This design was run with modified .lib files in place of the original ASAP7 PDK's. Gate delays, capacitances and power were changed (see the excerpt below), so these are not the results of the original ASAP7. The PDK's .lef, .gds and wire RC files are unchanged.

===== config.mk =====
export PLATFORM = asap7
export DESIGN_NAME = d_phy_lane_tx
export DESIGN_NICKNAME = d
export VERILOG_FILES = /design/src/rtl/d_phy_pkg.sv /design/src/rtl/d_phy_lane_timer.sv /design/src/rtl/d_phy_lane_tx.sv
export SDC_FILE = /design/constraint.sdc
export NUM_CORES = 1
export LEC_CHECK = 0
export ABC_CLOCK_PERIOD_IN_PS = 220
export BC_NLDM_LIB_FILES = /design/modified/asap7sc7p5t_AO_RVT_FF_nldm_211120.lib /design/modified/asap7sc7p5t_INVBUF_RVT_FF_nldm_220122.lib /design/modified/asap7sc7p5t_OA_RVT_FF_nldm_211120.lib /design/modified/asap7sc7p5t_SIMPLE_RVT_FF_nldm_211120.lib /design/modified/asap7sc7p5t_SEQ_RVT_FF_nldm_220123.lib
export BUFFER_PORTS_ARGS = -buffer_cell BUFx4_ASAP7_75t_R
export CAP_MARGIN = 0
export CORE_ASPECT_RATIO = 0.6
export CORE_MARGIN = 0.75
export CORE_UTILIZATION = 45
export CORNER = BC
export CTS_CLUSTER_SIZE = 25
export DETAILED_ROUTE_END_ITERATION = 8
export GPL_TIMING_DRIVEN = 1
export PLACE_DENSITY = 0.78
export RECOVER_POWER = 25
export SLEW_MARGIN = 40
export SYNTH_ARGS = -nofsm -noshare
export SYNTH_HDL_FRONTEND = slang
export SYNTH_SLANG_ARGS = --single-unit

===== constraint.sdc =====
# times in ps, capacitances in fF
create_clock -name hs_clk -period 220 [get_ports hs_clk]
set_input_delay 22 -clock hs_clk [delete_from_list [all_inputs] [get_ports hs_clk]]
set_output_delay 22 -clock hs_clk [all_outputs]
set_load 0.5 [all_outputs]

===== src/rtl/d_phy_pkg.sv =====
// Shared types for the D-PHY lane transmitter: lane FSM states, LP line states
// and the HS sync byte.
package d_phy_pkg;

  typedef enum logic [2:0] {
    STOP,
    HS_RQST,
    HS_PREP,
    HS_ZERO,
    HS_SYNC,
    HS_DATA,
    HS_TRAIL,
    HS_EXIT
  } lane_state_t;

  localparam logic [7:0] D_PHY_SYNC_BYTE = 8'hB8;

  typedef enum logic [1:0] {
    LP11,
    LP01,
    LP00
  } lp_state_t;

  typedef struct packed {
    logic dp;
    logic dn;
  } lp_lines_t;

  // Named LP state to the {dp, dn} line levels; anything unknown parks the lane in LP-11.
  function automatic lp_lines_t lpDecode(input lp_state_t s);
    lp_lines_t lines;
    case (s)
      LP01:    lines = '{dp: 1'b0, dn: 1'b1};
      LP00:    lines = '{dp: 1'b0, dn: 1'b0};
      default: lines = '{dp: 1'b1, dn: 1'b1};
    endcase
    return lines;
  endfunction

  function automatic int maxInt(input int a, input int b);
    return (a > b) ? a : b;
  endfunction

endpackage


===== src/rtl/d_phy_lane_timer.sv =====
// Loadable down-counter that times each lane state; holds at zero until reloaded.
module d_phy_lane_timer #(
  parameter int W = 4
) (
  input  logic         clk_i,
  input  logic         rst_ni,
  input  logic         load_i,
  input  logic [W-1:0] load_val_i,
  output logic [W-1:0] value_o,
  output logic         zero_o
);

  logic [W-1:0] cnt_q;

  always_ff @(posedge clk_i or negedge rst_ni) begin
    if (!rst_ni) begin
      cnt_q <= '0;
    end else if (load_i) begin
      cnt_q <= load_val_i;
    end else if (cnt_q != '0) begin
      cnt_q <= cnt_q - 1'b1;
    end
  end

  assign value_o = cnt_q;
  assign zero_o  = (cnt_q == '0);

endmodule


===== src/rtl/d_phy_lane_tx.sv =====
// Per-lane D-PHY HS burst transmitter (LP-11 request, HS-zero, sync, payload, trail, exit).
// Optional statistics counters are built when D_PHY_LANE_STAT_EN is defined.
module d_phy_lane_tx
  import d_phy_pkg::*;
#(
  parameter int T_LPX_CYC        = 4,
  parameter int T_HS_PREPARE_CYC = 3,
  parameter int T_HS_ZERO_CYC    = 10,
  parameter int T_HS_TRAIL_CYC   = 6,
  parameter int T_HS_EXIT_CYC    = 8
) (
  input  logic        hs_clk,
  input  logic        rst_n,
  input  logic        en,
  input  logic [7:0]  tx_data,
  input  logic        tx_valid,
  input  logic        tx_last,
  output logic        tx_ready,
  output logic        lp_dp,
  output logic        lp_dn,
  output logic        hs_en,
  output logic [7:0]  hs_byte,
  output logic        busy,
  output logic        err_underrun,
  output logic [15:0] stat_bursts,
  output logic [23:0] stat_bytes
);

  localparam int T_MAX = maxInt(maxInt(maxInt(T_LPX_CYC, T_HS_PREPARE_CYC),
                                       maxInt(T_HS_ZERO_CYC, T_HS_TRAIL_CYC)),
                                T_HS_EXIT_CYC);
  localparam int TW = $clog2(T_MAX) + 1;

  localparam logic [TW-1:0] LD_LPX   = TW'(T_LPX_CYC - 1);
  localparam logic [TW-1:0] LD_PREP  = TW'(T_HS_PREPARE_CYC - 1);
  localparam logic [TW-1:0] LD_ZERO  = TW'(T_HS_ZERO_CYC - 1);
  localparam logic [TW-1:0] LD_TRAIL = TW'(T_HS_TRAIL_CYC - 1);
  localparam logic [TW-1:0] LD_EXIT  = TW'(T_HS_EXIT_CYC - 1);

  if (T_LPX_CYC < 1 || T_HS_PREPARE_CYC < 1 || T_HS_ZERO_CYC < 1 ||
      T_HS_TRAIL_CYC < 1 || T_HS_EXIT_CYC < 1) begin : g_badTiming
    $error("d_phy_lane_tx: every T_*_CYC parameter must be >= 1");
  end

  lane_state_t   state_q, state_d;
  logic          txReady_q;
  logic          lpDp_q, lpDn_q;
  logic          hsEn_q;
  logic [7:0]    hsByte_q;
  logic          busy_q;
  logic          errUnderrun_q;
  logic          lastBit_q;

  logic          accept;
  logic          underrun;
  logic          tmrLoad;
  logic [TW-1:0] tmrLoadVal;
  logic [TW-1:0] tmrValue;
  logic          tmrZero;
  lp_state_t     lpNext;

  assign accept = tx_valid & txReady_q;

  d_phy_lane_timer #(
    .W(TW)
  ) u_timer (
    .clk_i      (hs_clk),
    .rst_ni     (rst_n),
    .load_i     (tmrLoad),
    .load_val_i (tmrLoadVal),
    .value_o    (tmrValue),
    .zero_o     (tmrZero)
  );

  // Next state plus the timer reload for whichever timed state is entered next.
  always_comb begin
    state_d    = state_q;
    tmrLoad    = 1'b0;
    tmrLoadVal = '0;
    underrun   = 1'b0;
    case (state_q)
      STOP: begin
        if (en && tx_valid) begin
          state_d    = HS_RQST;
          tmrLoad    = 1'b1;
          tmrLoadVal = LD_LPX;
        end
      end
      HS_RQST: begin
        if (tmrZero) begin
          state_d    = HS_PREP;
          tmrLoad    = 1'b1;
          tmrLoadVal = LD_PREP;
        end
      end
      HS_PREP: begin
        if (tmrZero) begin
          state_d    = HS_ZERO;
          tmrLoad    = 1'b1;
          tmrLoadVal = LD_ZERO;
        end
      end
      HS_ZERO: begin
        if (tmrZero) begin
          state_d = HS_SYNC;
        end
      end
      HS_SYNC: begin
        if (tx_valid) begin
          state_d = HS_DATA;
        end else begin
          underrun   = 1'b1;
          state_d    = HS_TRAIL;
          tmrLoad    = 1'b1;
          tmrLoadVal = LD_TRAIL;
        end
      end
      HS_DATA: begin
        // tx_ready low here means the last byte is on the lane this cycle.
        if (!txReady_q) begin
          state_d    = HS_TRAIL;
          tmrLoad    = 1'b1;
          tmrLoadVal = LD_TRAIL;
        end else if (!tx_valid) begin
          underrun   = 1'b1;
          state_d    = HS_TRAIL;
          tmrLoad    = 1'b1;
          tmrLoadVal = LD_TRAIL;
        end
      end
      HS_TRAIL: begin
        if (tmrZero) begin
          state_d    = HS_EXIT;
          tmrLoad    = 1'b1;
          tmrLoadVal = LD_EXIT;
        end
      end
      HS_EXIT: begin
        if (tmrZero) begin
          state_d = STOP;
        end
      end
      default: begin
        state_d = STOP;
      end
    endcase
  end

  always_comb begin
    case (state_d)
      STOP, HS_EXIT: lpNext = LP11;
      HS_RQST:       lpNext = LP01;
      default:       lpNext = LP00;
    endcase
  end

  always_ff @(posedge hs_clk or negedge rst_n) begin
    if (!rst_n) begin
      state_q       <= STOP;
      txReady_q     <= 1'b0;
      lpDp_q        <= 1'b1;
      lpDn_q        <= 1'b1;
      hsEn_q        <= 1'b0;
      hsByte_q      <= 8'h00;
      busy_q        <= 1'b0;
      errUnderrun_q <= 1'b0;
      lastBit_q     <= 1'b0;
    end else begin
      state_q          <= state_d;
      busy_q           <= (state_d != STOP);
      hsEn_q           <= (state_d inside {HS_ZERO, HS_SYNC, HS_DATA, HS_TRAIL});
      {lpDp_q, lpDn_q} <= lpDecode(lpNext);
      errUnderrun_q    <= underrun;
      txReady_q        <= (state_d == HS_SYNC) ||
                          ((state_d == HS_DATA) && !(accept && tx_last));
      // Cleared at sync so a burst with no payload trails with 0xFF.
      if (state_d == HS_SYNC) begin
        lastBit_q <= 1'b0;
      end else if (accept) begin
        lastBit_q <= tx_data[7];
      end
      case (state_d)
        HS_SYNC:  hsByte_q <= D_PHY_SYNC_BYTE;
        HS_DATA:  hsByte_q <= tx_data;
        HS_TRAIL: hsByte_q <= {8{~lastBit_q}};
        default:  hsByte_q <= 8'h00;
      endcase
    end
  end

  assert property (@(posedge hs_clk) disable iff (!rst_n) tmrZero == (tmrValue == '0));

`ifdef D_PHY_LANE_STAT_EN
  logic [15:0] statBursts_q;
  logic [23:0] statBytes_q;

  always_ff @(posedge hs_clk or negedge rst_n) begin
    if (!rst_n) begin
      statBursts_q <= '0;
      statBytes_q  <= '0;
    end else begin
      if ((state_d == HS_EXIT) && (state_q != HS_EXIT) && (statBursts_q != '1)) begin
        statBursts_q <= statBursts_q + 1'b1;
      end
      if (accept && (statBytes_q != '1)) begin
        statBytes_q <= statBytes_q + 1'b1;
      end
    end
  end

  assign stat_bursts = statBursts_q;
  assign stat_bytes  = statBytes_q;
`else
  assign stat_bursts = '0;
  assign stat_bytes  = '0;
`endif

  assign tx_ready     = txReady_q;
  assign lp_dp        = lpDp_q;
  assign lp_dn        = lpDn_q;
  assign hs_en        = hsEn_q;
  assign hs_byte      = hsByte_q;
  assign busy         = busy_q;
  assign err_underrun = errUnderrun_q;

endmodule

===== asap7_excerpts/config.mk =====
# From asap7/config.mk (excerpt)
# The design's config.mk overrides what is set with ?=.
export DONT_USE_CELLS          = *x1p*_ASAP7* *xp*_ASAP7*
export DONT_USE_CELLS          += SDF* ICG*
export IO_PLACER_H             ?= M4
export IO_PLACER_V             ?= M5
export MIN_ROUTING_LAYER       ?= M2
export MIN_CLK_ROUTING_LAYER   ?= M4
export MAX_ROUTING_LAYER       ?= M7

===== asap7_excerpts/tech.lef =====
# From asap7/lef/asap7_tech_1x_201209.lef (excerpt)
LAYER M1
  TYPE ROUTING ;
  DIRECTION VERTICAL ;
  PITCH 0.036 ;
  WIDTH 0.018 ;
END M1
LAYER M2
  TYPE ROUTING ;
  DIRECTION HORIZONTAL ;
  WIDTH 0.018 ;
  PITCH 0.045 0.036 ;
END M2
LAYER M3
  TYPE ROUTING ;
  DIRECTION VERTICAL ;
  PITCH 0.036 ;
  WIDTH 0.018 ;
END M3
LAYER M4
  TYPE ROUTING ;
  DIRECTION HORIZONTAL ;
  PITCH 0.048 ;
  WIDTH 0.024 ;
END M4
LAYER M5
  TYPE ROUTING ;
  DIRECTION VERTICAL ;
  PITCH 0.048 ;
  WIDTH 0.024 ;
END M5
LAYER M6
  TYPE ROUTING ;
  DIRECTION HORIZONTAL ;
  PITCH 0.064 ;
  WIDTH 0.032 ;
END M6
LAYER M7
  TYPE ROUTING ;
  DIRECTION VERTICAL ;
  PITCH 0.064 ;
  WIDTH 0.032 ;
  TYPE ROUTING ;
  DIRECTION VERTICAL ;
END M7
# From asap7/lef/asap7sc7p5t_28_R_1x_220121a.lef (excerpt)
SITE asap7sc7p5t
  CLASS CORE ;
  SIZE 0.054 BY 0.270 ;
END asap7sc7p5t

===== asap7_excerpts/setRC.tcl =====
# From asap7/setRC.tcl (excerpt)
# Resistance in kohm and capacitance in fF, per um of wire. Final timing uses extracted values instead.
set_layer_rc -layer M2 -resistance 4.62311E-02 -capacitance 1.84542E-01
set_layer_rc -layer M3 -resistance 3.63251E-02 -capacitance 1.53955E-01
set_layer_rc -layer M4 -resistance 2.03083E-02 -capacitance 1.89434E-01
set_layer_rc -layer M5 -resistance 1.93005E-02 -capacitance 1.71593E-01
set_layer_rc -layer M6 -resistance 1.18619E-02 -capacitance 1.76146E-01
set_layer_rc -layer M7 -resistance 1.25311E-02 -capacitance 1.47030E-01
set_wire_rc -signal -resistance 3.23151E-02 -capacitance 1.73323E-01
set_wire_rc -clock -resistance 5.13971E-02 -capacitance 1.44549E-01

===== asap7_excerpts/modified/cells.lib =====
/* modified .lib (not the original values) */
/* An excerpt, not the whole library; the values are the modified ones that the flow read. It holds,
   for a selection of cell families, the type with the most total area after synthesis (run 1). It
   also covers part of the worst setup path after layout (run 1). Delay tables are given for some
   arcs of that path, cut to the rows and columns near its slews and loads. Of an arc's conditions,
   only those that set its delay on the path are kept. Further tables are examples, with their first
   few index points only. Units and nominal conditions, the same in each file, are given once.
   Everything else is left out. */
/* /design/modified/asap7sc7p5t_AO_RVT_FF_nldm_211120.lib (modified) */
library (asap7sc7p5t_AO_RVT_FF_nldm_211120) {
  delay_model : table_lookup;
  capacitive_load_unit (1,ff);
  leakage_power_unit : "1pW";
  time_unit : "1ps";
  voltage_unit : "1V";
  nom_voltage : 0.77;
  lu_table_template (delay_template_7x7_x1) {
    variable_1 : input_net_transition;
    variable_2 : total_output_net_capacitance;
  }
  cell (AO21x1_ASAP7_75t_R) {
    area : 0.08748;
    leakage_power () {
      value : 103.339;
    }
    pin (Y) {
      direction : output;
      function : "(A1 * A2) + (B)";
    }
    pin (A1) {
      direction : input;
      capacitance : 0.78121;
      rise_capacitance : 0.78121;
      fall_capacitance : 0.770612;
    }
    pin (A2) {
      direction : input;
      capacitance : 0.799058;
      rise_capacitance : 0.799058;
      fall_capacitance : 0.798841;
    }
    pin (B) {
      direction : input;
      capacitance : 0.799423;
      rise_capacitance : 0.789791;
      fall_capacitance : 0.799423;
    }
  }
  cell (AO32x1_ASAP7_75t_R) {
    area : 0.11664;
    pin (Y) {
      direction : output;
      function : "(A1 * A2 * A3) + (B1 * B2)";
      timing () {
        related_pin : "A3";
        timing_sense : positive_unate;
        timing_type : combinational;
        when : "(A1 * A2 * !B1 * !B2)";
        cell_rise (delay_template_7x7_x1) {
          index_1 ("10, 20, 40");
          index_2 ("0.72, 1.44");
          values ( \
            "27.648, 31.5684", \
            "29.5644, 33.4802", \
            "32.5601, 36.4895" \
          );
        }
      }
    }
    pin (A1) {
      direction : input;
      capacitance : 0.700476;
      rise_capacitance : 0.694302;
      fall_capacitance : 0.700476;
    }
    pin (A2) {
      direction : input;
      capacitance : 0.591869;
      rise_capacitance : 0.591869;
      fall_capacitance : 0.587649;
    }
    pin (A3) {
      direction : input;
      capacitance : 0.651984;
      rise_capacitance : 0.651984;
      fall_capacitance : 0.647428;
    }
    pin (B1) {
      direction : input;
      capacitance : 0.612245;
      rise_capacitance : 0.6113;
      fall_capacitance : 0.612245;
    }
    pin (B2) {
      direction : input;
      capacitance : 0.558292;
      rise_capacitance : 0.558292;
      fall_capacitance : 0.551823;
    }
  }
  cell (AOI21x1_ASAP7_75t_R) {
    area : 0.11664;
    pin (Y) {
      direction : output;
      function : "(!A1 * !B) + (!A2 * !B)";
      timing () {
        related_pin : "A2";
        timing_sense : negative_unate;
        timing_type : combinational;
        cell_rise (delay_template_7x7_x1) {
          index_1 ("10, 20");
          index_2 ("1.44, 2.88, 5.76");
          values ( \
            "16.5273, 22.2592, 33.5865", \
            "19.7859, 25.9825, 37.4216" \
          );
        }
      }
    }
    pin (A1) {
      direction : input;
      capacitance : 1.56214;
      rise_capacitance : 1.54133;
      fall_capacitance : 1.56214;
    }
    pin (A2) {
      direction : input;
      capacitance : 1.37311;
      rise_capacitance : 1.37194;
      fall_capacitance : 1.37311;
    }
    pin (B) {
      direction : input;
      capacitance : 1.56444;
      rise_capacitance : 1.56444;
      fall_capacitance : 1.5613;
    }
  }
}
/* /design/modified/asap7sc7p5t_INVBUF_RVT_FF_nldm_220122.lib (modified) */
library (asap7sc7p5t_INVBUF_RVT_FF_nldm_211120) {
  lu_table_template (delay_template_7x7_x1) {
    variable_1 : input_net_transition;
    variable_2 : total_output_net_capacitance;
  }
  power_lut_template (power_template_7x7_x1) {
    variable_1 : input_transition_time;
    variable_2 : total_output_net_capacitance;
  }
  cell (BUFx2_ASAP7_75t_R) {
    area : 0.0729;
    leakage_power () {
      value : 112.202;
    }
    pin (Y) {
      direction : output;
      function : "A";
      internal_power () {
        related_pin : "A";
        rise_power (power_template_7x7_x1) {
          index_1 ("5, 10");
          index_2 ("1.44, 2.88, 5.76");
          values ( \
            "0.180246, 0.188471, 0.197202", \
            "0.17485, 0.182013, 0.190324" \
          );
        }
      }
    }
    pin (A) {
      direction : input;
      capacitance : 0.744384;
      rise_capacitance : 0.744384;
      fall_capacitance : 0.743951;
    }
  }
  cell (BUFx3_ASAP7_75t_R) {
    area : 0.08748;
    pin (Y) {
      direction : output;
      function : "A";
      timing () {
        related_pin : "A";
        timing_sense : positive_unate;
        timing_type : combinational;
        cell_fall (delay_template_7x7_x1) {
          index_1 ("10, 20, 40");
          index_2 ("1.44, 2.88, 5.76");
          values ( \
            "20.1322, 22.4852, 26.4412", \
            "24.6353, 26.9827, 30.9462", \
            "31.3271, 33.8625, 38.0018" \
          );
        }
      }
    }
    pin (A) {
      direction : input;
      capacitance : 0.894632;
      rise_capacitance : 0.894442;
      fall_capacitance : 0.894632;
    }
  }
  cell (INVx1_ASAP7_75t_R) {
    area : 0.04374;
    leakage_power () {
      value : 42.4011;
    }
    pin (Y) {
      direction : output;
      function : "!A";
      internal_power () {
        related_pin : "A";
        rise_power (power_template_7x7_x1) {
          index_1 ("5, 10");
          index_2 ("0.72, 1.44");
          values ( \
            "0.115524, 0.118979", \
            "0.11123, 0.11331" \
          );
        }
      }
    }
    pin (A) {
      direction : input;
      capacitance : 0.793111;
      rise_capacitance : 0.793066;
      fall_capacitance : 0.793111;
    }
  }
  cell (INVx8_ASAP7_75t_R) {
    area : 0.1458;
    pin (Y) {
      direction : output;
      function : "!A";
      timing () {
        related_pin : "A";
        timing_sense : negative_unate;
        timing_type : combinational;
        cell_fall (delay_template_7x7_x1) {
          index_1 ("40, 80");
          index_2 ("5.76, 11.52");
          values ( \
            "13.1771, 18.6809", \
            "16.2747, 23.5046" \
          );
        }
      }
    }
    pin (A) {
      direction : input;
      capacitance : 5.94081;
      rise_capacitance : 5.94081;
      fall_capacitance : 5.93689;
    }
  }
}
/* /design/modified/asap7sc7p5t_OA_RVT_FF_nldm_211120.lib (modified) */
library (asap7sc7p5t_OA_RVT_FF_nldm_211120) {
  lu_table_template (delay_template_7x7_x1) {
    variable_1 : input_net_transition;
    variable_2 : total_output_net_capacitance;
  }
  cell (OA211x2_ASAP7_75t_R) {
    area : 0.11664;
    leakage_power () {
      value : 181.285;
    }
    pin (Y) {
      direction : output;
      function : "(A1 * B * C) + (A2 * B * C)";
      timing () {
        related_pin : "A1";
        timing_sense : positive_unate;
        timing_type : combinational;
        cell_rise (delay_template_7x7_x1) {
          index_1 ("5, 10");
          index_2 ("1.44, 2.88");
          values ( \
            "19.9398, 22.9108", \
            "21.4021, 24.2745" \
          );
        }
      }
    }
    pin (A1) {
      direction : input;
      capacitance : 0.562813;
      rise_capacitance : 0.558105;
      fall_capacitance : 0.562813;
    }
    pin (A2) {
      direction : input;
      capacitance : 0.593236;
      rise_capacitance : 0.59287;
      fall_capacitance : 0.593236;
    }
    pin (B) {
      direction : input;
      capacitance : 0.454498;
      rise_capacitance : 0.454498;
      fall_capacitance : 0.447503;
    }
    pin (C) {
      direction : input;
      capacitance : 0.465151;
      rise_capacitance : 0.465151;
      fall_capacitance : 0.456708;
    }
  }
}
/* /design/modified/asap7sc7p5t_SIMPLE_RVT_FF_nldm_211120.lib (modified) */
library (asap7sc7p5t_SIMPLE_RVT_FF_nldm_250407) {
  lu_table_template (delay_template_7x7) {
    variable_1 : input_net_transition;
    variable_2 : total_output_net_capacitance;
  }
  cell (AND2x2_ASAP7_75t_R) {
    area : 0.08748;
    cell_leakage_power : 107.84;
    leakage_power () {
      value : 107.84;
    }
    pin (Y) {
      direction : output;
      function : "(A * B)";
      timing () {
        related_pin : "A";
        timing_sense : positive_unate;
        timing_type : combinational;
        cell_rise (delay_template_7x7) {
          index_1 ("40, 80");
          index_2 ("1.44, 2.88");
          values ( \
            "19.2993, 21.7931", \
            "22.5864, 25.1608" \
          );
        }
      }
    }
    pin (A) {
      direction : input;
      capacitance : 0.610769;
      rise_capacitance : 0.610769;
      fall_capacitance : 0.598575;
    }
    pin (B) {
      direction : input;
      capacitance : 0.623172;
      rise_capacitance : 0.62223;
      fall_capacitance : 0.623172;
    }
  }
  cell (NAND2x1_ASAP7_75t_R) {
    area : 0.08748;
    cell_leakage_power : 86.8971;
    leakage_power () {
      value : 86.8971;
    }
    pin (Y) {
      direction : output;
      function : "(!A) + (!B)";
      timing () {
        related_pin : "A";
        timing_sense : negative_unate;
        timing_type : combinational;
        cell_rise (delay_template_7x7) {
          index_1 ("5, 10, 20");
          index_2 ("0.72, 1.44, 2.88");
          values ( \
            "8.45288, 10.6353, 14.8777", \
            "10.2394, 12.4349, 16.7062", \
            "13.4008, 16.0131, 20.4528" \
          );
        }
      }
    }
    pin (A) {
      direction : input;
      capacitance : 1.41346;
      rise_capacitance : 1.41346;
      fall_capacitance : 1.36936;
    }
    pin (B) {
      direction : input;
      capacitance : 1.41552;
      rise_capacitance : 1.41341;
      fall_capacitance : 1.41552;
    }
  }
  cell (NOR2x1_ASAP7_75t_R) {
    area : 0.08748;
    cell_leakage_power : 50.0015;
    leakage_power () {
      value : 50.0015;
    }
    pin (Y) {
      direction : output;
      function : "(!A * !B)";
      timing () {
        related_pin : "A";
        timing_sense : negative_unate;
        timing_type : combinational;
        cell_rise (delay_template_7x7) {
          index_1 ("5, 10");
          index_2 ("0.72, 1.44");
          values ( \
            "8.64918, 11.0573", \
            "10.2028, 12.6877" \
          );
        }
      }
    }
    pin (A) {
      direction : input;
      capacitance : 1.06765;
      rise_capacitance : 1.0317;
      fall_capacitance : 1.06765;
    }
    pin (B) {
      direction : input;
      capacitance : 1.08211;
      rise_capacitance : 1.08211;
      fall_capacitance : 1.08019;
    }
  }
  cell (OR2x4_ASAP7_75t_R) {
    area : 0.11664;
    cell_leakage_power : 355.99;
    leakage_power () {
      value : 355.99;
    }
    pin (Y) {
      direction : output;
      function : "(A) + (B)";
      timing () {
        related_pin : "A";
        timing_sense : positive_unate;
        timing_type : combinational;
        cell_rise (delay_template_7x7) {
          index_1 ("5, 10, 20");
          index_2 ("2.88, 5.76, 11.52");
          values ( \
            "17.7146, 20.1882, 24.3654", \
            "19.1711, 21.647, 25.8184", \
            "22.0949, 24.5684, 28.7393" \
          );
        }
      }
    }
    pin (A) {
      direction : input;
      capacitance : 0.664699;
      rise_capacitance : 0.650509;
      fall_capacitance : 0.664699;
    }
    pin (B) {
      direction : input;
      capacitance : 0.663431;
      rise_capacitance : 0.663431;
      fall_capacitance : 0.662764;
    }
  }
  cell (TIEHIx1_ASAP7_75t_R) {
    area : 0.04374;
    cell_leakage_power : 0.89944;
    leakage_power () {
      value : 0.89944;
    }
    pin (H) {
      direction : output;
      function : "1";
    }
  }
  cell (XNOR2x2_ASAP7_75t_R) {
    area : 0.16038;
    cell_leakage_power : 152.821;
    leakage_power () {
      value : 152.821;
    }
    pin (Y) {
      direction : output;
      function : "(A * B) + (!A * !B)";
      timing () {
        related_pin : "A";
        timing_sense : non_unate;
        timing_type : combinational;
        cell_rise (delay_template_7x7) {
          index_1 ("5, 10, 20");
          index_2 ("1.44, 2.88, 5.76");
          values ( \
            "18.6618, 20.7024, 24.3662", \
            "19.7016, 21.7472, 25.4072", \
            "21.5216, 23.5645, 27.234" \
          );
        }
      }
    }
    pin (A) {
      direction : input;
      capacitance : 0.995661;
      rise_capacitance : 0.989764;
      fall_capacitance : 0.995661;
    }
    pin (B) {
      direction : input;
      capacitance : 0.933193;
      rise_capacitance : 0.933193;
      fall_capacitance : 0.84476;
    }
  }
}
/* /design/modified/asap7sc7p5t_SEQ_RVT_FF_nldm_220123.lib (modified) */
library (asap7sc7p5t_SEQ_RVT_FF_nldm_220123) {
  lu_table_template (delay_template_7x7) {
    variable_1 : input_net_transition;
    variable_2 : total_output_net_capacitance;
  }
  power_lut_template (passive_power_template_7x1) {
    variable_1 : input_transition_time;
  }
  cell (DFFASRHQNx1_ASAP7_75t_R) {
    area : 0.37908;
    leakage_power () {
      value : 293.633;
    }
    pin (QN) {
      direction : output;
      function : "IQN";
      timing () {
        related_pin : "CLK";
        timing_sense : non_unate;
        timing_type : rising_edge;
        cell_rise (delay_template_7x7) {
          index_1 ("20, 40, 80");
          index_2 ("5.76, 11.52");
          values ( \
            "52.9937, 67.5082", \
            "56.45, 70.9586", \
            "60.9737, 75.4902" \
          );
        }
      }
    }
    pin (CLK) {
      direction : input;
      capacitance : 0.447805;
      rise_capacitance : 0.447805;
      fall_capacitance : 0.447633;
      internal_power () {
        when : "(!D * !RESETN * !SETN * !QN)";
        rise_power (passive_power_template_7x1) {
          index_1 ("5, 10, 20");
          values ( \
            "0.39471, 0.388999, 0.383467" \
          );
        }
      }
    }
    pin (D) {
      direction : input;
      capacitance : 0.554852;
      rise_capacitance : 0.554852;
      fall_capacitance : 0.552255;
    }
    pin (RESETN) {
      direction : input;
      capacitance : 0.714589;
      rise_capacitance : 0.714589;
      fall_capacitance : 0.71227;
    }
    pin (SETN) {
      direction : input;
      capacitance : 1.03637;
      rise_capacitance : 1.03428;
      fall_capacitance : 1.03637;
    }
    ff (IQN,IQNN) {
      clear : "!SETN";
      clocked_on : "CLK";
      next_state : "!D";
      preset : "!RESETN";
    }
  }
}

# results with the modified .lib
# --- Yosys cells after proc, flatten, opt, wreduce, memory -nomap -nowiden ---
# Index checks and enable logic that the tools add are counted.
# Widths: inputs -> output; s select.
word_totals:
  ff_bits: 23
  input_bits: 13
  out_inout_bits: 54
op_classes:
  addsub: 1
  n_eq_ne: 15
  muxes: 31
  bitwise: 2
  n_reduce_logical: 15
op_table:
  columns: ["operator", "count"]
  rows:
  - ["$mux 3", 11]
  - ["$eq 3x3->1 const B", 8]
  - ["$pmux 3 s8", 1]
  - ["$pmux 4 s6", 1]
  - ["$pmux 8 s3", 1]
  - ["$mux 5", 2]
  - ["$eq 3x2->1 const B", 3]
  - ["$pmux 2 s2", 2]
  - ["$mux 1", 7]
  - ["$eq 3x1->1 const B", 2]
  - ["$logic_not 3->1", 2]
  - ["$mux 2", 3]
  - ["$logic_not 5->1", 1]
  - ["$reduce_bool 5->1", 1]
  - ["$sub 5x1->5 const B", 1]
  - ["$mux 4", 1]
  - ["$pmux 1 s4", 1]
  - ["$reduce_bool 2->1", 2]
  - ["$reduce_bool 4->1", 1]
  - ["$logic_and 1x1->1", 3]
  - ["$reduce_bool 3->1", 1]
  - ["$reduce_or 3->1", 1]
  - ["$eq 2x1->1 const B", 1]
  - ["$eq 2x2->1 const B", 1]
  - ["6 further kinds", 6]

# --- Depth between registers and ports, before layout ---
# Gate-level depths: netlist (run 1).
logic_depth:
  ltp_word: 8
  depth_mapped: 7
  ltp_nobuf: 5

# --- Modules after synthesis ---
# From an unflattened synthesis (run 1), not the netlist that was laid out.
unflattened:
  cells_unflattened: 165
  area_unflattened_um2: 21.185
by_module_without_submodules:
  columns: ["module", "n_inst", "cells_per_inst", "area_each_um2"]
  rows:
  - ["d_phy_lane_tx", 1, 135, 16.942]
  - ["d_phy_lane_timer", 1, 30, 4.243]

# --- Worst setup path before layout (run 1) ---
# OpenSTA, ideal clock, no wires.
synth_timing:
  path_kind: "flip-flop to flip-flop"
  from: "register u_timer.cnt_q[3] (netlist: u_timer.value_o[3])"
  to: "register hsByte_q[0] (netlist: hs_byte[0])"
  setup_time_ps: 5.3
  arrival_time_ps: 240.2
  t_required_ps: 214.7
  path_slack_ps: -25.4
  path_stages_with_launch: 8
  period_less_slack_ps: 245.4
  path_cell_list: "DFFASRHQNx1 > AND5x1 > BUFx2 > OAI21x1 > AND2x2 > OA211x2 > BUFx6f > AO21x2"
synth_between:
  elab_chain_cells: 5
synth_lines:
  columns: ["item", "line_no", "text"]
  rows:
  - ["from (decl)", "d_phy_lane_timer.sv:13", "logic [W-1:0] cnt_q;"]
  - ["from (signal assigned)", "d_phy_lane_timer.sv:19", "cnt_q <= load_val_i;"]
  - ["from (signal assigned)", "d_phy_lane_timer.sv:21", "cnt_q <= cnt_q - 1'b1;"]
  - ["$logic_not 5->1 (*)", "d_phy_lane_timer.sv:26", "assign zero_o = (cnt_q == '0);"]
  - ["$mux 3 (on tied branches)", null, null]
  - ["$pmux 3 s8 (*)", "d_phy_lane_tx.sv:81", "case (state_q)"]
  - ["$eq 3x3->1", "d_phy_lane_tx.sv:182", "case (state_d)"]
  - ["$pmux 8 s3 (*)", "d_phy_lane_tx.sv:182", null]
  - ["to (signal assigned)", "d_phy_lane_tx.sv:184", "HS_DATA: hsByte_q <= tx_data;"]
  - ["to (signal assigned)", "d_phy_lane_tx.sv:185", "HS_TRAIL: hsByte_q <= {8{~lastBit_q}};"]
  - ["to (decl)", "d_phy_lane_tx.sv:49", "logic [7:0] hsByte_q;"]
# Mark *: on every way between the ends. The rest lies on a longest branch, timed or not.
# A chain may end at the register's enable or synchronous reset.

# --- Worst setup path after layout (run 1) ---
layout_timing:
  from: "register state_q[0]"
  to: "register u_timer.cnt_q[1] (netlist: u_timer.value_o[1])"
layout_between:
  elab_chain_cells: 4
layout_lines:
  columns: ["item", "line_no", "text"]
  rows:
  - ["from (decl)", "d_phy_lane_tx.sv:45", "lane_state_t state_q, state_d;"]
  - ["from (signal assigned)", "d_phy_lane_tx.sv:169", "state_q <= state_d;"]
  - ["$eq 3x3->1 (tied with other cells)", "d_phy_lane_tx.sv:81", null]
  - ["$reduce_or 3->1 (no line)", null, null]
  - ["$pmux 1 s4", "d_phy_lane_tx.sv:81", null]
  - ["$mux 5 / $reduce_bool 2->1 (equally long branches)", null, null]
# Several ways; a longest one is shown, not always the timed one.

# --- Cells and area after synthesis (run 1), for the excerpt's cell types ---
synth_cells_by_type:
  columns: ["cell", "count", "total_area_um2"]
  rows:
  - ["DFFASRHQNx1", 23, 8.719]
  - ["BUFx2", 42, 3.062]
  - ["INVx1", 20, 0.875]
  - ["AO21x1", 9, 0.787]
  - ["OA211x2", 5, 0.583]
  - ["OR2x4", 5, 0.583]
  - ["AND2x2", 6, 0.525]
  - ["NAND2x1", 6, 0.525]
  - ["AOI21x1", 3, 0.350]
  - ["XNOR2x2", 2, 0.321]
  - ["NOR2x1", 3, 0.262]
  - ["AO32x1", 2, 0.233]
  - ["INVx8", 1, 0.146]
  - ["TIEHIx1", 1, 0.044]
  - ["types not in the excerpt (16)", 39, 4.243]
  - ["total", 167, 21.258]

# --- Cell delays on the worst setup path of the routed design (run 1) ---
# Loads are pin plus wire capacitance. Wire resistance can move a delay away from a plain table lookup.
layout_path_start:
  path_kind: "flip-flop to flip-flop"
  launch_clk_at_ps: 53.7
layout_path_arcs:
  columns: ["cell", "arc", "edges", "wire_delay_in_ps", "input_slew_ps", "fanout", "load_cap_fF", "arc_delay_ps", "out_arrival_ps"]
  rows:
  - ["DFFASRHQNx1", "CLK->QN", "rise->rise", 0.0, 36.8, 3, 8.79, 63.2, 116.8]
  - ["INVx8", "A->Y", "rise->fall", 0.7, 55.9, 5, 5.42, 13.8, 131.3]
  - ["AO21x2", "A2->Y", "fall->fall", 0.4, 19.6, 2, 1.89, 33.6, 165.3]
  - ["BUFx3", "A->Y", "fall->fall", 0.2, 14.7, 2, 2.72, 24.3, 189.8]
  - ["AOI21x1", "A2->Y", "fall->rise", 0.3, 11.9, 5, 4.96, 31.0, 221.0]
  - ["AND2x2", "A->Y", "rise->rise", 0.3, 53.6, 3, 2.81, 22.7, 244.1]
  - ["AO32x1", "A3->Y", "rise->rise", 0.1, 12.9, 1, 0.61, 27.6, 271.8]
layout_path_end:
  arrival_time_ps: 271.8
  t_required_ps: 264.1
  path_slack_ps: -7.7

# results with the modified .lib
==> results.md, run 1 <==
Outcome:
- The flow ran to the end, but the final reports show violations.
- The final reports fail on setup timing.

Global route:
- In the global route stage, overall resource usage came out at 0.0691.
- The largest net degree at the start of global routing is 24.
- The number of global-route vias before repair is 1375.
- For this run the aggregate overflow at the end of global routing stands at 0.
- The first global-routing pass estimated 609 µm of wire.

Yosys:
- The synthesized design spends more area on one cell type than any other, namely DFFASRHQNx1_ASAP7_75t_R.
- The area share of the largest cell type after synthesis is 0.410.
- The post-synth design cell area is 21.3 µm².
- The number of library cell types mapped by synthesis is 30.
- The average footprint of a synthesized cell is 0.127 µm².
- The count of mapped cells out of synthesis is 167.
- Counting flops with an async set or reset pin after synthesis yields a share of 1.00.
- For this run, the number of Yosys warnings is 1.
- The main flop type after synthesis is DFFASRHQNx1_ASAP7_75t_R.
- In the post-synthesis netlist, the biggest area contributors are DFFASRHQNx1_ASAP7_75t_R, BUFx2_ASAP7_75t_R, INVx1_ASAP7_75t_R.
- Of the synthesized area, sequential elements account for 0.410.
- After synthesis the netlist holds a flip-flop and latch count of 23.

Flow run:
- Across the run, the number of max-cap violations was 0.

STA:
- The number of hold violations in the final report is 0.
- Final hold analysis gives a worst-case slack of 1.76 ps.
- Setup violations remaining at the end of the flow were counted as 6.
- At the pin with the least slew margin, the transition time is 104 ps.
- Setup repair after global routing could not meet its margin everywhere.
- The maximum clock rate is 4390 MHz.
- On the final layout, the worst clock skew is 5.00 ps.
- The smallest clock period supported by the final layout is computed as 228 ps.
- In this run the tightest slew margin relative to its limit is 0.676.
- The final max-slew violation count is 0.
- The setup total negative slack is -29.0 ps.
- The share of the cycle needed by the critical path after routing is 1.04.
- The setup slack of the critical path after layout is -7.74 ps.

Worst setup path:
- The critical path is of the reg -> reg type.
- Data on the critical path arrives at its endpoint at 272 ps.
- The biggest fanout along the worst timing path is 5.
- Traced cell by cell, the critical path runs through INVx8 -> AO21x2 -> BUFx3 -> AOI21x1 -> AND2x2 -> AO32x1.
- The master of the slowest instance on the critical path is DFFASRHQNx1_ASAP7_75t_R.
- The kind of start point of the critical path is a flip-flop.
- The number of cells on the worst reg-to-reg path is 6.
- The worst setup slack for register-to-register paths is -8 ps.
- In this design, the stage delay of the slowest critical-path cell is 63 ps.
- The type of element capturing the critical path is a flip-flop.
- In this run the critical register-to-register path is launched from state_q[0].
- The worst register-to-register path ends at u_timer.value_o[1].
- The endpoint required time on the critical path is 264 ps.

Die:
- The core region is 45.4 µm².
- The area of the die is 70.8 µm².
- The die width is 10.4 µm.
- The number of ports placed on the die boundary is 67.
- The floorplan step set the die height to 6.82 µm.
- The floorplan has 19 rows.
- For this configuration, the core starts out at a cell density of 0.468.

Min path:
- The path with the worst hold slack has its endpoint at tx_ready.
- The min-delay analysis places its worst path in the category in -> reg.
- The instance count along the most critical hold path is 3.
- The startpoint of the lowest-slack hold path is tx_last.

Place:
- At the end of routability-driven placement, the weighted congestion stood at 0.557.
- Detailed placement ended at an HPWL of 307 µm.
- The number of input and output port buffers inserted is 26.
- Prior to clock tree synthesis, the placed netlist has a worst setup slack of -8.46 ps.
- The post-place instance area is 25.7 µm².

Clock tree:
- CTS saw 23 sinks.
- The maximum clock path buffer count is 2.
- The CTS buffer count is 3.
- The clock latency on the worst-skew pair is 54 ps.
- In this run the number of H-tree levels came out at 1.
- The clock transition at the registers of the reported paths is 37 ps.
- In this run the clock root is driven by a BUFx2_ASAP7_75t_R.
- The clock tree from TritonCTS is built.

Finish:
- Of the cells placed in the final design, the portion with a size suffix greater than 1 is 0.373.
- In the final design database the tool counted 250 nets.
- Summing all non-filler instances in the final layout gives an area of 26.8 µm².
- The number of diodes is 0.
- For this run, the share of the core covered by cells in the final layout is 0.590.
- Compared with the post-synthesis result, the final layout area differs by 26.0%.

Drt:
- The total vias in the final route is 1567.
- After detailed routing, the number of remaining DRC violations is 0.
- For this run, the detailed router's first-pass iteration total came to 3.
- The number of antenna-violating nets in the routed design is 0.
- The total wire length after detailed routing is 392 µm.
- The average routed wire per standard cell is 1.43 µm.
- After the first detailed-routing iteration, the DRC count stood at 54.
- Dividing the detail-routed via count by the number of cells gives 5.72.

Power:
- In this run the power density over the cells is 38800 nW/µm².
- The static power due to leakage is 19.1 nW.
- VDD sags by at most 11100 µV.
-- how the worst max path moves through the flow --
| stage | startpoint | to | depth (start not counted) |
|---|---|---|---|
| final | state_q[0] | u_timer.value_o[1] | 6 |
| after floorplan | state_q[0] | hs_byte[0] | 7 |
| after global placement | state_q[0] | u_timer.value_o[1] | 5 |
| after global routing | state_q[0] | u_timer.value_o[1] | 6 |
| after CTS | state_q[0] | hs_byte[2] | 5 |
| after detailed placement | state_q[0] | u_timer.value_o[1] | 5 |
-- layout make-up --
type | count | area [µm²]
tie | 63 | 2.76
tap | 38 | 1.11
timing repair buffer | 50 | 4.86
multi-input combinational | 74 | 7.96
fill | 267 | 18.6
inverter | 22 | 1.09
sequential | 23 | 8.72
clock buffer | 4 | 0.292
-- layer usage --
layer | vias up | share of wire | track usage | wire [µm]
M1 | 575 | - | - | -
M2 | 789 | 0.35 | 0.169 | 137
M3 | 160 | 0.41 | 0.115 | 162
M4 | 43 | 0.17 | 0.0378 | 66
M5 | 0 | 0.066 | 0.0171 | 26
M6 | 0 | 0 | 0 | 0
M7 | - | 0 | 0 | 0
-- critical path, delay by kind of cell, from the launching register on --
family / cells / cell delay [ps]
AOI/OAI and AO/OA: 3 / 92
DFF: 1 / 63
buffers and inverters: 2 / 38
and+or+nand+nor: 1 / 23
-- synth_stat cells (5+ instances only) --
cell type,n
AND3x1_ASAP7_75t_R,6
BUFx2_ASAP7_75t_R,42
OA211x2_ASAP7_75t_R,5
DFFASRHQNx1_ASAP7_75t_R,23
AND2x2_ASAP7_75t_R,6
OAI21x1_ASAP7_75t_R,5
INVx1_ASAP7_75t_R,20
AO21x1_ASAP7_75t_R,9
AO21x2_ASAP7_75t_R,5
NAND2x1_ASAP7_75t_R,6
OR2x4_ASAP7_75t_R,5
-- flip-flops by register name (all words and copies together) (netlist names) --
name             count
busy                 1
u_timer.value_o      5
lastBit_q            1
hs_byte              8
err_underrun         1
lp_dp                1
state_q              3
hs_en                1
tx_ready             1
lp_dn                1
-- cell families (layout without fill, tap and decap cells) --
logic type	Yosys count	in the layout	synth area share
compound gates	33	33	0.167
xor+xnor	2	2	0.0151
buf+inv	68	76	0.219
flops	23	23	0.410
other cells	2	63	0.00412
simple gates	39	39	0.184
-- layout by cell type (no fill, tap or decap), drive strengths merged --
cell       Yosys  final
AND3           6      6
OA211          5      5
AO21          14     14
INV           22     22
OR2            7      7
DFFASRHQN     23     23
OR3            3      3
XNOR2          2      2
AO221          2      2
OR4            1      1
OAI21          5      5
AND5           2      2
AO32           2      2
AND2           6      6
NAND3          3      3
NOR2           3      3
NAND2          6      6
TIEHI          1     23
TIELO          1     40
AOI21          3      3
OA21           2      2
BUF           46     54
AND4           2      2
-- what timing repair did --
| action | in CTS | in global routing |
|---|---|---|
| setup buffers | 3 | 2 |
| hold endpoints to repair | 23 | 2 |
| hold buffers | 1 | 1 |
| pin swaps | 2 | 3 |
| setup endpoints to repair | 8 | 10 |
| gates resized for setup | 1 | 1 |
-- per-stage QoR --
| stage | instances | total power [mW] |
|---|---|---|
| 3_5_place_dp | 263 | 0.941 |
| 3_3_place_gp | 263 | 0.936 |
| 5_1_grt | 274 | 1.08 |
| 6_report | 274 | 1.04 |
| 4_1_cts | 271 | 1.02 |
| 2_1_floorplan | 228 | 0.818 |
-- report_power, final --
| group | internal [mW] | switching (mW) | total (mW) | leakage, nW |
|---|---|---|---|---|
| logic | 0.334 | 0.306 | 0.640 | 14.9 |
| registers | 0.278 | 0.0568 | 0.335 | 3.93 |
| clock network | 0.0194 | 0.0446 | 0.0640 | 0.224 |
Power figures use the tool's default switching activity.
==> inputs of run 2 (changes only) <==
--- a/config.mk
+++ b/config.mk
@@ -9,15 +9,18 @@
 export BC_NLDM_LIB_FILES = /design/modified/asap7sc7p5t_AO_RVT_FF_nldm_211120.lib /design/modified/asap7sc7p5t_INVBUF_RVT_FF_nldm_220122.lib /design/modified/asap7sc7p5t_OA_RVT_FF_nldm_211120.lib /design/modified/asap7sc7p5t_SIMPLE_RVT_FF_nldm_211120.lib /design/modified/asap7sc7p5t_SEQ_RVT_FF_nldm_220123.lib
 export BUFFER_PORTS_ARGS = -buffer_cell BUFx4_ASAP7_75t_R
 export CAP_MARGIN = 0
+export CELL_PAD_IN_SITES_DETAIL_PLACEMENT = 0
+export CELL_PAD_IN_SITES_GLOBAL_PLACEMENT = 1
 export CORE_ASPECT_RATIO = 0.6
 export CORE_MARGIN = 0.75
-export CORE_UTILIZATION = 45
+export CORE_UTILIZATION = 34
 export CORNER = BC
 export CTS_CLUSTER_SIZE = 25
 export DETAILED_ROUTE_END_ITERATION = 8
 export GPL_TIMING_DRIVEN = 1
-export PLACE_DENSITY = 0.78
+export PLACE_DENSITY_LB_ADDON = 0.1
 export RECOVER_POWER = 25
+export SETUP_SLACK_MARGIN = 20.0
 export SLEW_MARGIN = 40
 export SYNTH_ARGS = -nofsm -noshare
 export SYNTH_HDL_FRONTEND = slang
# results with the modified .lib
==> run 2 against run 1 <==
  * The flow still finishes with violations (setup timing)
  * Via count up 0.32%
  * Sequential power up 1%
  * Highest routed layer unchanged
  * Count of clock-buffer cells in the layout did not move
  * Routed wire length up 6.6%
  * Die area grew 26%
  * Core utilization shrank 12 points
  * Cell count is 6.2% higher
  * Critical path type unchanged
  * Sequential share of layout area is 1.9 points lower
  * Combinational power increased by 6.6%
  * Clock power is 5.2% higher
==> results.md, run 2 (same netlist as run 1, synthesis figures left out) <==
Power:
- Power spread over the standard cell area amounts to 38300 nW/µm².
- In this run the static leakage power is 20.8 nW.
- The largest vdd supply drop is 11200 µV.

Finish:
- For this run, the post-layout net count is 261.
- The share of cells above drive strength 1 is 0.417.
- The sequential cells in the finished layout cover a total of 8.72 µm².
- From synthesis to final layout, the design area changed by 33.6%.
- The multi-input gate area in the final layout is 8.37 µm².
- After routing the design area is 28.4 µm².
- The library cells used most frequently in the layout, excluding fill and tap cells, are TIELOx1_ASAP7_75t_R, BUFx4_ASAP7_75t_R, DFFASRHQNx1_ASAP7_75t_R, TIEHIx1_ASAP7_75t_R, BUFx3_ASAP7_75t_R.
- The repair_antennas step left the layout with diodes totalling 0.
- Measured on the finished design, the core utilization comes to 0.471.
- The commonest non-fill, non-tap cell in the layout is TIELOx1_ASAP7_75t_R.
- The register with the most flip-flops in the layout has 8 of them.
- The count of fill cells added during filler insertion is 358.

Clock tree:
- After clock tree synthesis, the clock-pin slew on the worst setup and hold paths is 41 ps.
- The number of clock sinks is 23.
- The CTS buffer count is 3.
- The clock tree from TritonCTS is built.
- The clock latency on the worst-skew pair is 55 ps.
- The tree is rooted in a BUFx2_ASAP7_75t_R.
- The longest clock path from root to sink contains 2 buffers.
- CTS built an H-tree with a depth of 1.

STA:
- The share of the cycle needed by the critical path after routing is 1.04.
- The shortest clock period the worst path allows after layout is 228 ps.
- The number of hold violations in the final report came to 0.
- The final max-slew violation count is 0.
- Setup repair after global routing could not meet its margin everywhere.
- The final number of setup-violating endpoints is 6.
- The worst-margin pin slew is 100 ps.
- The final clock skew is 4.96 ps.
- Static timing analysis puts the maximum clock frequency at 4380 MHz.
- The worst slew margin relative to its limit is 0.686.
- The setup slack of the critical path after layout is -8.50 ps.

Global route:
- The number of global-route vias before repair is 1451.
- The global-route total usage across every layer is 0.0574.
- Entering global routing, the biggest net connects 23 pins.
- The global-route wire length before repair is 654 µm.
- The total overflow left after global routing is 0.

Die:
- The number of rows in the core area is 22.
- The effective utilization at floorplan is 0.353.
- The die covers 89.3 µm².
- The core region is 60.3 µm².
- In this run the vertical extent of the chip is 7.63 µm.
- In this run the horizontal extent of the chip is 11.7 µm.
- The number of ports placed on the die boundary is 67.

Worst setup path:
- The worst setup path is captured at a flip-flop.
- The maximum cell stage delay along the critical path is 63 ps.
- Of all nets on the critical path, the largest fanout is 6.
- The worst setup path is launched from a flip-flop.
- STA puts the critical path data required time at 273 ps.
- The critical path goes through BUFx6f -> NAND2x2 -> NOR2x2 -> AO21x1 -> AO221x1 -> AO32x1.
- STA puts the critical path data arrival time at 282 ps.
- The master of the slowest instance on the critical path is DFFASRHQNx1_ASAP7_75t_R.
- The worst setup path category is reg -> reg.

Flow run:
- Max-cap violations in this run came to 0.

Drt:
- The average routed wire per standard cell is 1.44 µm.
- The M2 layer wirelength in the final routing is 177 µm.
- The length of routed M4 wiring is 44 µm.
- The routed layout has 1572 vias.
- The number of DRC violations after detailed-routing iteration 0 is 22.
- The count of nets left with antenna violations once routing finished came out at 0.
- Wire segments on M3 add up to 173 µm in the final route.
- In the routed design, unresolved DRC markers number 0.
- The pre-antenna-repair detailed-routing pass consisted of 3 iterations.
- The vias per cell is 5.40.
- The total wire length after detailed routing is 418 µm.

Place:
- The sum of net half-perimeters after detailed placement is 326 µm.
- The number of input and output port buffers inserted is 26.
- Once placement finished, the instance area stood at 26.2 µm².
- Routability-driven placement finished with a final weighted congestion of 0.547.

Outcome:
- The run finished, with violations left.
- The checks that failed: setup timing.

Min path:
- The path class of the tightest hold or removal check is in -> reg.
-- run 2: area by class of cell --
type / count / share of cell area
Timing Repair Buffer: 61 / 0.207
Tap cell: 44 / 0.0452
Inverter: 22 / 0.0390
Clock buffer: 4 / 0.0103
Sequential cell: 23 / 0.307
Multi-Input combinational cell: 74 / 0.295
Tie cell: 63 / 0.0970
-- run 2: repair_timing --
item / CTS / global route
gates resized for setup: 4 / 3
pin swaps: 11 / 3
setup endpoints to repair: 16 / 16
setup buffers: 5 / 3
hold buffers: 4 / 4
endpoints found under the hold margin: 24 / 4
-- run 2: per-stage QoR --
stage	hold WS, ps	worst slack (ps)	power [mW]	TNS (ps)	std cells
floorplan	-0.697	-18.0	0.838	-112	228
global placement	44.3	-5.74	0.961	-14.4	271
detailed placement	44.4	-10.2	0.962	-26.7	271
CTS	0.561	-7.42	1.07	-35.4	284
global route	7.31	-12.8	1.13	-80.8	291
finish	8.72	-8.50	1.09	-36.3	291
-- run 2: metal layers --
metal | global-route usage | part of all wire | vias to the layer above
M1 | - | - | 597
M2 | 0.143 | 0.42 | 828
M3 | 0.0912 | 0.41 | 109
M4 | 0.0288 | 0.11 | 38
M5 | 0.0212 | 0.057 | 0
M6 | 0 | 0 | 0
M7 | 0 | 0 | -
-- run 2: power by group --
group / switching [mW] / total, mW / internal (mW) / leakage, nW
combinational: 0.320 / 0.682 / 0.363 / 16.6
clock: 0.0479 / 0.0673 / 0.0194 / 0.224
sequential: 0.0612 / 0.339 / 0.278 / 3.93
total: 0.429 / 1.09 / 0.660 / 20.8
-- run 2: final timing paths --
path	slack [ps]	endpoint	cells after the start	start
hold reg to reg	55	lastBit_q	2	tx_ready
hold / removal	9	lastBit_q	4	tx_data[7]
setup reg to reg	-8	u_timer.value_o[1]	6	state_q[2]
setup / recovery	-8	u_timer.value_o[1]	6	state_q[2]
max in group asynchronous	136	u_timer.value_o[4]	4	rst_n
min in group asynchronous	22	err_underrun	3	rst_n
-- run 2: critical path, delay by kind of cell (launching register included) --
family,cells,cell delay [ps]
buffers and inverters,1,33
AO/OA/AOI/OAI,3,100
flip-flops,1,63
AND/OR/NAND/NOR,2,30
